`src/rtl/axi_sram_burst_slave.sv`:
```
// AXI3-style burst slave in front of a single-port synchronous SRAM.
// One transaction at a time. Bursts are FIXED or INCR, each 1..16 beats.
// Each beat is range-checked against ADDR_LIMIT.
// Optional feature: define SRAM_SLAVE_WRAP_EN to accept WRAP bursts with LEN 1/3/7/15.
// Without it, WRAP is treated like the reserved burst encoding: the burst is handshaken,
// the SRAM is not touched, and the response is SLVERR.
// Read timing: DO is expected valid at the end of the MEM_LATENCY-th strobe cycle.
module axi_sram_burst_slave #(
  parameter int          ID_WIDTH    = 8,
  parameter int          MEM_AW      = 14,
  parameter int          MEM_LATENCY = 1,
  parameter logic [31:0] ADDR_LIMIT  = 32'h0001_FFFF
) (
  input  logic                ACLK,
  input  logic                ARESETn,
  // write address channel
  input  logic [ID_WIDTH-1:0] AWID,
  input  logic [31:0]         AWADDR,
  input  logic [3:0]          AWLEN,
  input  logic [1:0]          AWBURST,
  input  logic                AWVALID,
  output logic                AWREADY,
  // write data channel
  input  logic [31:0]         WDATA,
  input  logic [3:0]          WSTRB,
  input  logic                WLAST,
  input  logic                WVALID,
  output logic                WREADY,
  // write response channel
  output logic [ID_WIDTH-1:0] BID,
  output logic [1:0]          BRESP,
  output logic                BVALID,
  input  logic                BREADY,
  // read address channel
  input  logic [ID_WIDTH-1:0] ARID,
  input  logic [31:0]         ARADDR,
  input  logic [3:0]          ARLEN,
  input  logic [1:0]          ARBURST,
  input  logic                ARVALID,
  output logic                ARREADY,
  // read data channel
  output logic [ID_WIDTH-1:0] RID,
  output logic [31:0]         RDATA,
  output logic [1:0]          RRESP,
  output logic                RLAST,
  output logic                RVALID,
  input  logic                RREADY,
  // SRAM port
  output logic                CS,
  output logic                OE,
  output logic [3:0]          WEB,
  output logic [MEM_AW-1:0]   A,
  output logic [31:0]         DI,
  input  logic [31:0]         DO
);

  typedef enum logic [2:0] {
    ST_IDLE,
    ST_WDATA,
    ST_WRESP,
    ST_RWAIT,
    ST_RDATA
  } state_t;

  localparam logic [1:0] RESP_OKAY   = 2'b00;
  localparam logic [1:0] RESP_SLVERR = 2'b10;
  localparam logic [1:0] RESP_DECERR = 2'b11;

  localparam logic [1:0] BURST_FIXED = 2'b00;
  localparam logic [1:0] BURST_INCR  = 2'b01;
`ifdef SRAM_SLAVE_WRAP_EN
  localparam logic [1:0] BURST_WRAP  = 2'b10;
`endif

  localparam logic [1:0] LAT_LAST = 2'(MEM_LATENCY - 1);

  state_t              state;
  logic [ID_WIDTH-1:0] id_q;
  logic [31:0]         addr_q;
  logic [3:0]          len_q;
  logic [1:0]          burst_q;
  logic [3:0]          beat_cnt;
  logic [1:0]          lat_cnt;
  logic [1:0]          wresp_acc;
  logic                last_was_read;

  logic                grant_w;
  logic                grant_r;
  logic                burst_ok;
  logic                in_range;
  logic                beat_access;
  logic [1:0]          beat_resp;
  logic [31:0]         next_addr;
  logic [MEM_AW-1:0]   word_idx;
  logic                last_by_count;
  logic [1:0]          wr_final_resp;
`ifdef SRAM_SLAVE_WRAP_EN
  logic [31:0]         wrap_mask;
`endif

  // Response codes are ordered so the numerically larger one is the more severe one.
  function automatic logic [1:0] worst(input logic [1:0] a, input logic [1:0] b);
    return (a > b) ? a : b;
  endfunction

  // Arbitration: on a tie, serve the direction that was not served last time.
  always_comb begin
    grant_w = AWVALID && (!ARVALID || last_was_read);
    grant_r = ARVALID && (!AWVALID || !last_was_read);
  end

  assign AWREADY = ARESETn && (state == ST_IDLE) && grant_w;
  assign ARREADY = ARESETn && (state == ST_IDLE) && grant_r;
  assign WREADY  = ARESETn && (state == ST_WDATA);

  // Decode the current beat: legality, range, response, SRAM index and next address.
  always_comb begin
    burst_ok = (burst_q == BURST_FIXED) || (burst_q == BURST_INCR);
    next_addr = addr_q;
`ifdef SRAM_SLAVE_WRAP_EN
    wrap_mask = {26'd0, len_q, 2'b11};
    if ((burst_q == BURST_WRAP) &&
        ((len_q == 4'd1) || (len_q == 4'd3) || (len_q == 4'd7) || (len_q == 4'd15)))
      burst_ok = 1'b1;
    if (burst_q == BURST_WRAP)
      next_addr = (addr_q & ~wrap_mask) | ((addr_q + 32'd4) & wrap_mask);
`endif
    if (burst_q == BURST_INCR)
      next_addr = addr_q + 32'd4;
    in_range      = (addr_q <= ADDR_LIMIT);
    beat_access   = burst_ok && in_range;
    beat_resp     = !burst_ok ? RESP_SLVERR : (!in_range ? RESP_DECERR : RESP_OKAY);
    word_idx      = addr_q[MEM_AW+1:2];
    last_by_count = (beat_cnt == len_q);
    wr_final_resp = worst(wresp_acc, beat_resp);
    if (WLAST != last_by_count)
      wr_final_resp = worst(wr_final_resp, RESP_SLVERR);
  end

  // SRAM strobes: writes happen in the same cycle as the W handshake, reads are held through RWAIT.
  always_comb begin
    CS  = 1'b0;
    OE  = 1'b0;
    WEB = 4'hF;
    A   = '0;
    DI  = '0;
    if ((state == ST_WDATA) && WVALID && beat_access) begin
      CS  = 1'b1;
      WEB = ~WSTRB;
      A   = word_idx;
      DI  = WDATA;
    end else if ((state == ST_RWAIT) && beat_access) begin
      CS = 1'b1;
      OE = 1'b1;
      A  = word_idx;
    end
  end

  // Transaction FSM with registered B and R channel outputs.
  always_ff @(posedge ACLK or negedge ARESETn) begin
    if (!ARESETn) begin
      state         <= ST_IDLE;
      id_q          <= '0;
      addr_q        <= '0;
      len_q         <= '0;
      burst_q       <= '0;
      beat_cnt      <= '0;
      lat_cnt       <= '0;
      wresp_acc     <= RESP_OKAY;
      last_was_read <= 1'b1;
      BVALID        <= 1'b0;
      BID           <= '0;
      BRESP         <= RESP_OKAY;
      RVALID        <= 1'b0;
      RID           <= '0;
      RDATA         <= '0;
      RRESP         <= RESP_OKAY;
      RLAST         <= 1'b0;
    end else begin
      case (state)
        ST_IDLE: begin
          if (grant_w) begin
            id_q          <= AWID;
            addr_q        <= AWADDR;
            len_q         <= AWLEN;
            burst_q       <= AWBURST;
            beat_cnt      <= '0;
            wresp_acc     <= RESP_OKAY;
            last_was_read <= 1'b0;
            state         <= ST_WDATA;
          end else if (grant_r) begin
            id_q          <= ARID;
            RID           <= ARID;
            addr_q        <= ARADDR;
            len_q         <= ARLEN;
            burst_q       <= ARBURST;
            beat_cnt      <= '0;
            lat_cnt       <= '0;
            last_was_read <= 1'b1;
            state         <= ST_RWAIT;
          end
        end
        ST_WDATA: begin
          if (WVALID) begin
            if (WLAST || last_by_count) begin
              BVALID <= 1'b1;
              BID    <= id_q;
              BRESP  <= wr_final_resp;
              state  <= ST_WRESP;
            end else begin
              wresp_acc <= worst(wresp_acc, beat_resp);
              addr_q    <= next_addr;
              beat_cnt  <= beat_cnt + 4'd1;
            end
          end
        end
        ST_WRESP: begin
          if (BREADY) begin
            BVALID <= 1'b0;
            state  <= ST_IDLE;
          end
        end
        ST_RWAIT: begin
          if (lat_cnt == LAT_LAST) begin
            RVALID <= 1'b1;
            RDATA  <= beat_access ? DO : 32'd0;
            RRESP  <= beat_resp;
            RLAST  <= last_by_count;
            state  <= ST_RDATA;
          end else begin
            lat_cnt <= lat_cnt + 2'd1;
          end
        end
        ST_RDATA: begin
          if (RREADY) begin
            RVALID <= 1'b0;
            RLAST  <= 1'b0;
            if (last_by_count) begin
              state <= ST_IDLE;
            end else begin
              addr_q   <= next_addr;
              beat_cnt <= beat_cnt + 4'd1;
              lat_cnt  <= '0;
              state    <= ST_RWAIT;
            end
          end
        end
        default: state <= ST_IDLE;
      endcase
    end
  end

endmodule

```
`config.mk`:
```
export PLATFORM = ihp-sg13g2
export DESIGN_NAME = axi_sram_burst_slave
export DESIGN_NICKNAME = d
export VERILOG_FILES = /design/src/rtl/axi_sram_burst_slave.sv
export SDC_FILE = /design/constraint.sdc
export NUM_CORES = 1
export LEC_CHECK = 0
export BUFFER_PORTS_ARGS = -buffer_cell sg13g2_buf_2
export CAP_MARGIN = 20
export CORE_AREA = 22 22 329 179
export CTS_CLUSTER_DIAMETER = 60
export CTS_CLUSTER_SIZE = 6
export DETAILED_ROUTE_END_ITERATION = 8
export DIE_AREA = 0 0 351 201
export GPL_TIMING_DRIVEN = 0
export SYNTH_ARGS = -nofsm -noshare
export SYNTH_HDL_FRONTEND = slang
export SYNTH_SLANG_ARGS = --single-unit
```
`constraint.sdc`:
```
create_clock -name ACLK -period 1.7 [get_ports ACLK]
set_input_delay 0.17 -clock ACLK [delete_from_list [all_inputs] [get_ports ACLK]]
set_output_delay 0.17 -clock ACLK [all_outputs]
set_load 0.005 [all_outputs]
```
==> metrics <==
run status complete, but fails checks; violations in the final reports fanout limit, setup timing; post-route setup TNS -1.38 ns; most frequent cell after synthesis o21ai_1; die width ~350 um; fraction of final layout cells with drive strength greater than 1 33.6%; NumNets Final 1,311; detailed-routing wirelength on Metal2 18,900 um; Core Footprint 47,500 um2; remaining global-route overflow 0; sum of internal, switching and leakage power between 10 and 15 mW; most area-hungry cell type in the Yosys netlist dfrbpq_1; static power due to leakage 2060 nW; FP Rows 41; DRC viols 0; Die Footprint 70,600 um2; flops & latches, synth 111; average wire length per cell after detail routing 33.4 um; largest stage delay on the critical path 0.22 ns; number of hold buffers added after cts 0; compound-cell area share of the yosys netlist 13.5%; arrival time at the worst endpoint 1.59 ns; number of max-capacitance violations reported 0; worst clock skew 0.0191 ns; Clock Root Buffer buf_16; number of buffers inserted by port buffering 273; Vias/cell 5.82; clock insertion delay at the later pin of the skew report 0.24 ns; vias after detailed routing 6,643; initial antenna violation count 0; cell area power density approximately 750 nW/um2; Metal2 global-route usage 15.6%; portion of netlist area occupied by mux cells 8.85%; Syn Inst Count 757; clock tree buffer depth 2; Switching Power 3.68 mW; total inserted antenna cells 0; first-pass GRT wire length 54,800 um; maximum clock frequency ~570 MHz; number of distinct library cells after synthesis 32; Metal4 usage in global routing 0.0433%; Syn Area/Cell 15.4 um2; start-to-end type of the worst setup path reg2out; pins over their fanout limit 1; crit-path max FO 8; Hold Path Class in2reg; Pint 8.59 mW; count of routing violations after the opening detailed-route iteration 299; number of buffers created by CTS 17; normalized max-slew margin 86.9%; post-route worst setup slack -0.0648 ns; clock tree from TritonCTS done; Setup Viol. Count Final 33; starting utilization of the core area 24.6%; TritonCTS Sinks 111; final core utilization 34.5%; height of the die 201 um; detailed placer's ending HPWL between 30,000 and 40,000 um; pin count of the biggest net entering global routing 17; ANT nets after route 0; Global Route Metal3 Usage about an eighth; largest family of logic cells by synthesized area simple AND/OR/NAND/NOR gates; most area-consuming cells after synthesis dfrbpq_1 (47%), mux2_1 (8.8%), o21ai_1 (8.8%); Least-Margin Pin Slew approximately 0.33 ns; Overall Global Routing Usage 7.03%; Worst Path Required 1.53 ns; endpoint type of the worst setup path output port; Metal4 wire length 641 um; post-synth top area share a little under half; time the worst path needs with I/O delays and setup 1.76 ns; proportion of power drawn by the clock network 18.1%; xor/xnor cell area share of the yosys netlist roughly 1.4%; VDD IR max 11,100 uV; area added between synthesis and finish 40.3%; synthesized net count roughly 930; nature of the critical path startpoint flop; clock slew at the register clock pins of the worst setup and hold paths roughly 0.03 ns; Main synth FF type dfrbpq_1; final worst path period share 104%; cells along the critical path nor4_2 > nand4_1 > buf_2 > nand2b_1 > buf_1 > nor2_2 > buf_8 > buf_16 > buf_16 > buf_16 > and2_1 > buf_2; Placer Congestion around 0.6; most heavily used metal layer in global routing Metal2; highest-delay cell along the critical path dfrbpq_1; I/O pin count 278; sequential share of power 43.2%; via count of the first global-routing pass 7,122; flop2flop setup slack approximately 0.010 ns; share of synthesized cell area in and, or, nand and nor gates 21.5%; Post-synth top cells o21ai_1 (113), dfrbpq_1 (111), nand2_1 (73), nand3_1 (68), inv_1 (65); unrepaired setup endpoints after global routing true; Final Hold Vio Count 0; Sequential cell area 5460 um2; drt first pass iters 4; Max Slew Vio Count 0; H-tree levels 4; area used by multi-input combinational logic 5370 um2; worst slack after detailed placement -0.701 ns; most used cell along the critical path buf_16; combinational power share 38.7%; Post-Synthesis Cell Area 11,700 um2; Metal3 routed WL 18,600 um; Ys Warns 1; sequential fraction of the synthesis area between 40% and 50%; fraction of power spent switching nets between 20 and 30%; inserted tap cell count 0; total length of routed wires 38,200 um; count of fill cells added during filler insertion 3,125
-- kinds of logic (layout without fill, tap and decap cells) --
group           Yosys count  after routing
xor+xnor                 11             11
buf+inv                 129            514
flops                   111            111
mux                      57             57
simple gates            287            287
compound gates          162            162
-- worst paths after layout --
path / start / endpoint / depth (start not counted)
worst min register to register: RRESP[1] / RRESP[1] / 2
worst max register to register: addr_q[28] / RDATA[26] / 9
worst max-delay path: addr_q[28] / DI[19] / 12
worst min-delay path: DO[1] / RDATA[1] / 3
max in group asynchronous: ARESETn / RDATA[24] / 5
min in group asynchronous: ARESETn / RDATA[22] / 3
-- final cells by class --
type	instances	share of cell area (%)
Sequential cell	111	33.3
Multi-Input combinational cell	517	32.8
Timing Repair Buffer	369	22.2
Buffer	62	4.88
Clock buffer	17	4.70
Inverter	65	2.16
Clock inverter	1	0.0332
-- critical path, delay by kind of cell (launching register included) --
family,cells,cell delay (ns)
buf+inv,7,0.60
simple gates,5,0.56
flops,1,0.22
-- stage by stage --
| stage | instance area (um2) | cells | hold WS [ns] |
|---|---|---|---|
| after detailed placement | 14600 | 1095 | 0.288 |
| after global routing | 16400 | 1142 | 0.0340 |
| after global placement | 14200 | 1030 | 0.272 |
| after CTS | 16300 | 1136 | 0.0620 |
| after floorplan | 11700 | 757 | 0.267 |
| final | 16400 | 1142 | 0.0996 |
-- placed cells by master, fill, tap and decap left out, types with 4 or more instances in the layout --
cell / instances
buf_2: 304
o21ai_1: 113
dfrbpq_1: 100
buf_1: 93
nand2_1: 70
nand3_1: 68
inv_1: 66
mux2_1: 57
and2_1: 52
buf_16: 30
a22oi_1: 28
nor2_1: 27
buf_8: 12
dfrbpq_2: 11
nand4_1: 10
nor3_1: 9
buf_4: 9
xor2_1: 9
a21oi_1: 8
nand2b_1: 7
a221oi_1: 7
or2_1: 6
nor2b_1: 6
a21o_1: 6
nor4_2: 4
nand2_2: 4
and4_1: 4
-- metal layers --
metal   share of wire, %  vias to the layer above
Metal5              0.19                        -
Metal4               1.7                        5
Metal3                49                      123
Metal2                49                     3073
Metal1                 -                     3442
-- power groups by stage --
stage | Sequential (mW) | Combinational (mW) | Clock [mW]
2_1_floorplan | 5.17 | 2.62 | 0
3_3_place_gp | 5.30 | 3.78 | 0
3_5_place_dp | 5.31 | 4.06 | 0
4_1_cts | 5.30 | 4.71 | 2.26
5_1_grt | 5.38 | 5.21 | 2.36
6_report | 5.30 | 4.75 | 2.22
-- repair_timing --
| item | in CTS | in global routing |
|---|---|---|
| resized for setup | 95 | 21 |
| cloned | 0 | 0 |
| endpoints found under the setup margin | 138 | 121 |
| setup buffers | 23 | 11 |
| pin swaps | 39 | 16 |
-- registers in the layout, indices dropped and copies added (netlist names) --
register       flops
len_q              4
RLAST              1
burst_q            2
lat_cnt            2
RVALID             1
wresp_acc          2
id_q               8
RRESP              2
last_was_read      1
RDATA             32
RID                8
BRESP              2
BID                8
beat_cnt           4
BVALID             1
state              3
addr_q            30
No activity file was read; power rests on OpenSTA's default activity.
